**config.mk**
```make
export PLATFORM = ihp-sg13g2
export DESIGN_NAME = m_timer_countdown_flat
export DESIGN_NICKNAME = d
export VERILOG_FILES = /design/src/rtl/m_timer_countdown_if.sv /design/src/rtl/m_timer_countdown.sv /design/src/flat_wrapper.sv
export SDC_FILE = /design/constraint.sdc
export NUM_CORES = 1
export LEC_CHECK = 0
export BUFFER_PORTS_ARGS = -buffer_cell sg13g2_buf_1
export CAP_MARGIN = 5
export CORE_MARGIN = 20
export CORE_UTILIZATION = 40
export DETAILED_ROUTE_END_ITERATION = 16
export PLACE_DENSITY = 0.68
export SYNTH_ARGS = -nofsm -noshare
export SYNTH_HDL_FRONTEND = slang
export SYNTH_SLANG_ARGS = --single-unit
```
**constraint.sdc**
```tcl
create_clock -name clk -period 1.6 [get_ports clk]
set_input_delay 0.24 -clock clk [delete_from_list [all_inputs] [get_ports clk]]
set_output_delay 0.24 -clock clk [all_outputs]
set_load 0.01 [all_outputs]
```
**src/rtl/m_timer_countdown_if.sv**
```systemverilog
// Control and display bundle for the m_timer_countdown MM:SS BCD countdown timer.
// The master side drives the presets and command pulses; the slave side owns the digits and status outputs.
interface m_timer_countdown_if;
  logic       tick;
  logic       load;
  logic       start;
  logic       stop;
  logic [3:0] pre_min_t;
  logic [3:0] pre_min_o;
  logic [3:0] pre_sec_t;
  logic [3:0] pre_sec_o;
  logic [3:0] min_t;
  logic [3:0] min_o;
  logic [3:0] sec_t;
  logic [3:0] sec_o;
  logic       running;
  logic       alarm;
  logic       done_pulse;

  modport master (
    output tick, load, start, stop, pre_min_t, pre_min_o, pre_sec_t, pre_sec_o,
    input  min_t, min_o, sec_t, sec_o, running, alarm, done_pulse
  );

  modport slave (
    input  tick, load, start, stop, pre_min_t, pre_min_o, pre_sec_t, pre_sec_o,
    output min_t, min_o, sec_t, sec_o, running, alarm, done_pulse
  );
endinterface

```
**src/rtl/m_timer_countdown.sv**
```systemverilog
// MM:SS BCD countdown timer (IDLE/RUN/PAUSE/DONE) with a tick-timed alarm; all outputs are registered.
// Define TIMER_AUTORELOAD_EN to reload the preset on expiry instead of raising the alarm.
module m_timer_countdown #(
  parameter int ALARM_TICKS = 3
) (
  input logic                  clk,
  input logic                  rst,
  m_timer_countdown_if.slave   bus
);

  localparam logic [1:0] S_IDLE  = 2'd0;
  localparam logic [1:0] S_RUN   = 2'd1;
  localparam logic [1:0] S_PAUSE = 2'd2;
  localparam logic [1:0] S_DONE  = 2'd3;

  localparam logic [3:0] ALARM_LIMIT = 4'(ALARM_TICKS);

  // Count is packed as {min_t, min_o, sec_t, sec_o}, one BCD digit per nibble.
  logic [1:0]  state_q, state_nx;
  logic [15:0] count_q, count_nx;
  logic [3:0]  alarm_cnt_q, alarm_cnt_nx;
  logic        done_nx;
  logic        running_q, alarm_q, done_q;
  logic [15:0] preset;
  logic [3:0]  alarm_inc;
  logic        reload_ok;
  logic [15:0] reload_val;

  function automatic logic [3:0] clamp(input logic [3:0] d, input logic [3:0] max);
    return (d > max) ? max : d;
  endfunction

  function automatic logic [15:0] bcd_dec(input logic [15:0] v);
    logic [15:0] r;
    r = v;
    if (v[3:0] != 4'd0) begin
      r[3:0] = v[3:0] - 4'd1;
    end else begin
      r[3:0] = 4'd9;
      if (v[7:4] != 4'd0) begin
        r[7:4] = v[7:4] - 4'd1;
      end else begin
        r[7:4] = 4'd5;
        if (v[11:8] != 4'd0) begin
          r[11:8] = v[11:8] - 4'd1;
        end else begin
          r[11:8]  = 4'd9;
          r[15:12] = v[15:12] - 4'd1;
        end
      end
    end
    return r;
  endfunction

  assign preset = {clamp(bus.pre_min_t, 4'd9), clamp(bus.pre_min_o, 4'd9),
                   clamp(bus.pre_sec_t, 4'd5), clamp(bus.pre_sec_o, 4'd9)};

  assign alarm_inc = alarm_cnt_q + 4'd1;

`ifdef TIMER_AUTORELOAD_EN
  logic [15:0] shadow_q;

  always_ff @(posedge clk) begin
    if (rst) begin
      shadow_q <= 16'h0000;
    end else if (bus.load) begin
      shadow_q <= preset;
    end
  end

  // A zero shadow cannot be reloaded, so expiry then falls back to the alarm path.
  assign reload_ok  = (shadow_q != 16'h0000);
  assign reload_val = shadow_q;
`else
  assign reload_ok  = 1'b0;
  assign reload_val = 16'h0000;
`endif

  // NOTE: every combinational output gets a default first so no path leaves it unassigned (no latches).
  always_comb begin
    state_nx     = state_q;
    count_nx     = count_q;
    alarm_cnt_nx = alarm_cnt_q;
    done_nx      = 1'b0;
    if (bus.load) begin
      count_nx     = preset;
      alarm_cnt_nx = 4'd0;
      state_nx     = S_IDLE;
    end else begin
      case (state_q)
        S_IDLE, S_PAUSE: begin
          if (bus.start && (count_q != 16'h0000)) state_nx = S_RUN;
        end
        S_RUN: begin
          if (bus.stop) begin
            state_nx = S_PAUSE;
          end else if (bus.tick) begin
            if (count_q == 16'h0001) begin
              done_nx = 1'b1;
              if (reload_ok) begin
                count_nx = reload_val;
              end else begin
                count_nx     = 16'h0000;
                alarm_cnt_nx = 4'd0;
                state_nx     = S_DONE;
              end
            end else begin
              count_nx = bcd_dec(count_q);
            end
          end
        end
        default: begin
          if (bus.stop) begin
            alarm_cnt_nx = 4'd0;
            state_nx     = S_IDLE;
          end else if (bus.tick) begin
            if (alarm_inc >= ALARM_LIMIT) begin
              alarm_cnt_nx = 4'd0;
              state_nx     = S_IDLE;
            end else begin
              alarm_cnt_nx = alarm_inc;
            end
          end
        end
      endcase
    end
  end

  // NOTE: sequential state uses non-blocking assignments so every register samples pre-edge values.
  always_ff @(posedge clk) begin
    if (rst) begin
      state_q     <= S_IDLE;
      count_q     <= 16'h0000;
      alarm_cnt_q <= 4'd0;
      running_q   <= 1'b0;
      alarm_q     <= 1'b0;
      done_q      <= 1'b0;
    end else begin
      state_q     <= state_nx;
      count_q     <= count_nx;
      alarm_cnt_q <= alarm_cnt_nx;
      running_q   <= (state_nx == S_RUN);
      alarm_q     <= (state_nx == S_DONE);
      done_q      <= done_nx;
    end
  end

  assign bus.min_t      = count_q[15:12];
  assign bus.min_o      = count_q[11:8];
  assign bus.sec_t      = count_q[7:4];
  assign bus.sec_o      = count_q[3:0];
  assign bus.running    = running_q;
  assign bus.alarm      = alarm_q;
  assign bus.done_pulse = done_q;

endmodule

```
**src/flat_wrapper.sv**
```systemverilog
// flat-port wrapper written by rule: the top's interface ports become plain ports
module m_timer_countdown_flat 
#(
  parameter int ALARM_TICKS = 3
)
  (clk, rst, bus_tick, bus_load, bus_start, bus_stop, bus_pre_min_t, bus_pre_min_o, bus_pre_sec_t, bus_pre_sec_o, bus_min_t, bus_min_o, bus_sec_t, bus_sec_o, bus_running, bus_alarm, bus_done_pulse);
  m_timer_countdown_if bus_i ();
  input logic clk;
  input logic rst;
  input wire logic [$bits(bus_i.tick)-1:0] bus_tick;
  input wire logic [$bits(bus_i.load)-1:0] bus_load;
  input wire logic [$bits(bus_i.start)-1:0] bus_start;
  input wire logic [$bits(bus_i.stop)-1:0] bus_stop;
  input wire logic [$bits(bus_i.pre_min_t)-1:0] bus_pre_min_t;
  input wire logic [$bits(bus_i.pre_min_o)-1:0] bus_pre_min_o;
  input wire logic [$bits(bus_i.pre_sec_t)-1:0] bus_pre_sec_t;
  input wire logic [$bits(bus_i.pre_sec_o)-1:0] bus_pre_sec_o;
  output wire logic [$bits(bus_i.min_t)-1:0] bus_min_t;
  output wire logic [$bits(bus_i.min_o)-1:0] bus_min_o;
  output wire logic [$bits(bus_i.sec_t)-1:0] bus_sec_t;
  output wire logic [$bits(bus_i.sec_o)-1:0] bus_sec_o;
  output wire logic [$bits(bus_i.running)-1:0] bus_running;
  output wire logic [$bits(bus_i.alarm)-1:0] bus_alarm;
  output wire logic [$bits(bus_i.done_pulse)-1:0] bus_done_pulse;
  assign bus_i.tick = bus_tick;
  assign bus_i.load = bus_load;
  assign bus_i.start = bus_start;
  assign bus_i.stop = bus_stop;
  assign bus_i.pre_min_t = bus_pre_min_t;
  assign bus_i.pre_min_o = bus_pre_min_o;
  assign bus_i.pre_sec_t = bus_pre_sec_t;
  assign bus_i.pre_sec_o = bus_pre_sec_o;
  assign bus_min_t = bus_i.min_t;
  assign bus_min_o = bus_i.min_o;
  assign bus_sec_t = bus_i.sec_t;
  assign bus_sec_o = bus_i.sec_o;
  assign bus_running = bus_i.running;
  assign bus_alarm = bus_i.alarm;
  assign bus_done_pulse = bus_i.done_pulse;
  m_timer_countdown #(.ALARM_TICKS(ALARM_TICKS)) u_core (.clk(clk), .rst(rst), .bus(bus_i));
endmodule
```
# Word-level counts from Yosys, hierarchy flattened
# Cells that the tools add are included.
# totals
output_inout_bits	19
elab_cells	83
inputBits	22
register_bits	25
# classes
n_addsub	5
muxes	32
n_reduce_logical	17
order_cmp	5
n_eq_ne	12
bitwise_logic	3
# ops
operator	count
$mux 16	5
$mux 4	14
$eq 16x1->1 const B	1
$mux 2	8
$reduce_bool 16->1	1
$sub 4x1->4 const B	4
$gt 4x4->1 const B	3
$mux 12	1
$reduce_bool 4->1	3
$reduce_and 5->1	2
$ne 3x2->1 const B	3
$mux 8	1
$pmux 4 s2	1
$ne 2x2->1 const B	3
$reduce_and 6->1	1
$reduce_bool 2->1	3
$reduce_or 5->1	1
$add 4x1->4 const B	1
$eq 2x1->1 const B	2
$eq 2x2->1 const B	2
$ge 4x2->1 const B	1
$gt 4x3->1 const B	1
$pmux 2 s2	1
$reduce_and 4->1	1
other kinds (7)	10

# Depth between registers and ports, before layout
# logic_depth
ltp_word	9
ltp_mapped	7
depth_no_buf	5

# Worst setup path after synthesis
# No wires, ideal clock.
# synth_path
path_kind	reg-to-reg
start	reg u_core.count_q[10]
end	reg u_core.count_q[6]
n_path_buf	1
stages_incl_launch_ff	7
required_ps	1462
setup_slack_ps	390
period_less_slack_ps	1210
setup_time_ps	138
arrival_ps	1072
path_cell_list	dfrbpq_1 -> or4_1 -> buf_4 -> nor3_2 -> a221oi_1 -> a21o_1 -> a221oi_1
# synth_via
elab_chain_cells	6
elab_cells_between_ends	8
cone_classes	eq/ne: 2; mux: 5; reduce/logical: 1
# synth_lines
element	line	rtl
start: declaration	m_timer_countdown.sv:20	logic [15:0] count_q, count_nx;
start signal: assignment	m_timer_countdown.sv:140	count_q <= count_nx;
$eq 16x1->1 (*)	m_timer_countdown.sv:98	if (count_q == 16'h0001) begin
$mux 16	m_timer_countdown.sv:98	
$mux 16	m_timer_countdown.sv:97	end else if (bus.tick) begin
$mux 16	m_timer_countdown.sv:95	if (bus.stop) begin
$mux 16	m_timer_countdown.sv:90	case (state_q)
$mux 16	m_timer_countdown.sv:85	if (bus.load) begin
# Every way passes the cells marked *; elsewhere a longest branch is shown, timed or not. The select of a mux whose other input is x is not followed.
# A chain may end at the register's enable or synchronous reset.

# Final worst setup path
# layout_path
start	reg u_core.count_q[4]
end	reg u_core.count_q[13]
# layout_via
elab_chain_cells	6
elab_cells_between_ends	11
cone_classes	eq/ne: 4; mux: 5; reduce/logical: 2
# layout_lines
element	line
$eq 16x1->1	m_timer_countdown.sv:98
$mux 16	m_timer_countdown.sv:98
$mux 16	m_timer_countdown.sv:97
$mux 16	m_timer_countdown.sv:95
$mux 16	m_timer_countdown.sv:90
$mux 16	m_timer_countdown.sv:85
# Parallel ways exist; a longest one is shown, timed or not. The select of a mux whose other input is x is not followed.

==> impl_metrics.env <==
export IMPL_fin_area_sq_um=3293
export IMPL_clkPwrFrac=0.190
export IMPL_vias=1497
export IMPL_rsz0062_at_grt="false"
export IMPL_timing_max_cap_violations=0
export IMPL_layout_common_cells="buf_1 (47), dfrbpq_1 (23), tiehi (23)"
export IMPL_intPower_mw=1.001
export IMPL_cts_tree="done"
export IMPL_whs_ps=217.7
export IMPL_path_class="reg -> reg"
export IMPL_ys_flop_type="dfrbpq_1"
export IMPL_drtIter0Drc=60
export IMPL_chipWidth_microns=123.9
export IMPL_worstPathRequired_ps=1650
export IMPL_worst_path_buf_inv=1
export IMPL_dp_hpwl_microns=4574
export IMPL_final_cells=258
export IMPL_cpMaxStageDelayCell="a221oi_1"
export IMPL_avgSynthCellArea_sq_um=14.52
export IMPL_portBuffers=40
export IMPL_fin_ws_ps=148.7
export IMPL_htreeDepth=2
export IMPL_io_pins=41
export IMPL_ir_drop_v=0.004088
export IMPL_p_sw_mw=0.2564
export IMPL_syn_cell_area_sq_um=2818
export IMPL_switching_share=0.2039
export IMPL_synth_top_area_cell="dfrbpq_1"
export IMPL_cts_resized_gates=0
export IMPL_cts_root_buf="buf_4"
export IMPL_power_density_nw_per_um2=381.8
export IMPL_track_usage=0.05197
export IMPL_maxSlewViolCount=0
export IMPL_gr_total_overflow=0
export IMPL_cpPeakStageDelay_ps=410
export IMPL_layout_commonest_cell="buf_1"
export IMPL_insertion_delay_ps=190
export IMPL_antenna_cells=0
export IMPL_synth_seq_cells=23
export IMPL_tap_cells=0
export IMPL_worst_hold_path_type="in -> reg"
export IMPL_dieHeight_microns=123.9
export IMPL_postCtsSetupRepairBufs=0
export IMPL_vias_per_cell=5.802
export IMPL_antenna_found_initial=0
export IMPL_synth_top_area_share=0.3999
export IMPL_synth_seq_area_share=0.3999
export IMPL_cellLeakagePower_nw=213.9
export IMPL_fp_coreArea_sq_um=6630
export IMPL_post_route_util=0.4967
export IMPL_synthTopCellsByArea="dfrbpq_1 (40%), a221oi_1 (5.7%), nor2_1 (5.7%)"
export IMPL_worst_setup_path_start_kind="flop"
export IMPL_syn2layout_area_growth_pct=16.87
export IMPL_final_hold_viol_count=0
export IMPL_relSlewSlack=0.8145
export IMPL_drc=0
export IMPL_worst_setup_path_end_kind="flop"
export IMPL_wl_microns=5631
export IMPL_globalplace_congestion=0.5030
export IMPL_setup_tns_ps=0
export IMPL_outcome="finished, final reports clean"
export IMPL_cts_hold_buf=0
export IMPL_fin_total_pwr_mw=1.257
export IMPL_row_count=21
export IMPL_route_antenna_remaining_nets=0
export IMPL_start_util=0.4250
export IMPL_pwr_share_comb=0.151
export IMPL_critical_path_top_delay_family="compound AO/OA/AOI/OAI gates"
export IMPL_worstPathCellList="or4_1, buf_1, nor3_2, a221oi_1, a221oi_1, nor3_1"
export IMPL_dp_slack_ps=193.8
export IMPL_cp_arrival_ps=1510
export IMPL_power_frac_seq=0.659
export IMPL_dpl_cell_area_sq_um=3215
export IMPL_synth_cells=194
export IMPL_first_pass_iters=4
export IMPL_clock_fmax_mhz=689.0
export IMPL_worst_pin_slew_ps=465.0
export IMPL_final_nets=281
export IMPL_drive_gt1_frac=0.04264
export IMPL_grt_pass1_vias=1553
export IMPL_path_clk_slew_ps=40
export IMPL_die_area_sq_um=15360
export IMPL_finalClockSkew_ps=4.737
export IMPL_placed_cells=252
export IMPL_grt_max_degree=9
export IMPL_clock_sinks=23
export IMPL_clockBufferDepth=2
export IMPL_wl_per_cell_microns=21.83
export IMPL_cts_buffers_inserted=5
export IMPL_setup_violations=0
export IMPL_finalCritPeriodShare=0.9071
export IMPL_synth_warning_count=1
export IMPL_worstPathMaxFanout=8
export IMPL_drv_fanout=0
export IMPL_min_period_ps=1451
export IMPL_synth_distinct_cells=31
export IMPL_grt_pass1_wl_microns=9172
export IMPL_fillCellCount=416
export IMPL_timing_critical_path_mode_cell="a221oi_1"
cell families after synthesis:
group | count (synthesis) | synth area share
AO/OA/AOI/OAI | 51 | 0.1951
buffers and inverters | 18 | 0.05023
flip-flops | 23 | 0.3999
other | 1 | 0.002576
multiplexers | 2 | 0.01288
AND/OR/NAND/NOR | 96 | 0.3239
XOR/XNOR | 3 | 0.01545
power groups by stage:
stage | Clock [mW] | Combinational [mW] | Sequential (mW)
5_1_grt | 0.277 | 0.212 | 0.830
3_3_place_gp | 0 | 0.188 | 0.838
6_report | 0.239 | 0.190 | 0.828
3_5_place_dp | 0 | 0.189 | 0.838
2_1_floorplan | 0 | 0.135 | 0.839
4_1_cts | 0.253 | 0.190 | 0.828
state kept, by name, indices dropped and copies added, names as in the netlist:
signal and cells:
u_core.bus.running 1, u_core.bus.done_pulse 1, u_core.alarm_cnt_q 2, u_core.bus.alarm 1, u_core.state_q 2, u_core.count_q 16
worst reg2reg max path, stage by stage, from the launching register on:
cell and delay [ps]:
dfrbpq_1 240, or4_1 150, buf_1 180, nor3_2 110, a221oi_1 410, a221oi_1 110
nor3_1 120
worst paths after layout:
| check | slack, ps | end | cells after the start | startpoint |
|---|---|---|---|---|
| worst min register to register | 300 | u_core.count_q[7]$_SDFFE_PP0P_ | 2 | u_core.count_q[7]$_SDFFE_PP0P_ |
| worst min-delay path | 220 | u_core.count_q[12]$_SDFFE_PP0P_ | 2 | rst |
| worst max-delay path | 150 | u_core.count_q[13]$_SDFFE_PP0P_ | 6 | u_core.count_q[4]$_SDFFE_PP0P_ |
| worst max register to register | 150 | u_core.count_q[13]$_SDFFE_PP0P_ | 6 | u_core.count_q[4]$_SDFFE_PP0P_ |
cells in the mapped netlist (6+ instances only):
cell type	n
inv_1	7
nor4_1	8
dfrbpq_1	23
nand2_1	10
o21ai_1	17
a221oi_1	11
nor2_1	22
nor2b_1	13
nand2b_1	6
a21oi_1	14
buf_1	7
or2_1	9
nor3_1	10
layout make-up:
class | count | area (sq um) | area share
clock buffers | 5 | 72.58 | 0.02204
clock inverters | 1 | 5.443 | 0.001653
inverters | 7 | 38.10 | 0.01157
multi-input cells | 152 | 1542 | 0.4683
flip-flops and latches | 23 | 1127 | 0.3421
tie cells | 23 | 166.9 | 0.05069
repair buffers | 47 | 341.1 | 0.1036
metal layers:
layer | vias up | track usage | wire length (microns)
Metal5 | - | 0 | 0
Metal4 | 0 | 0 | 78
Metal3 | 13 | 0.08179 | 2468
Metal2 | 653 | 0.1325 | 3084
Metal1 | 831 | - | -
Note: power is estimated with default switching activity, not from simulation.
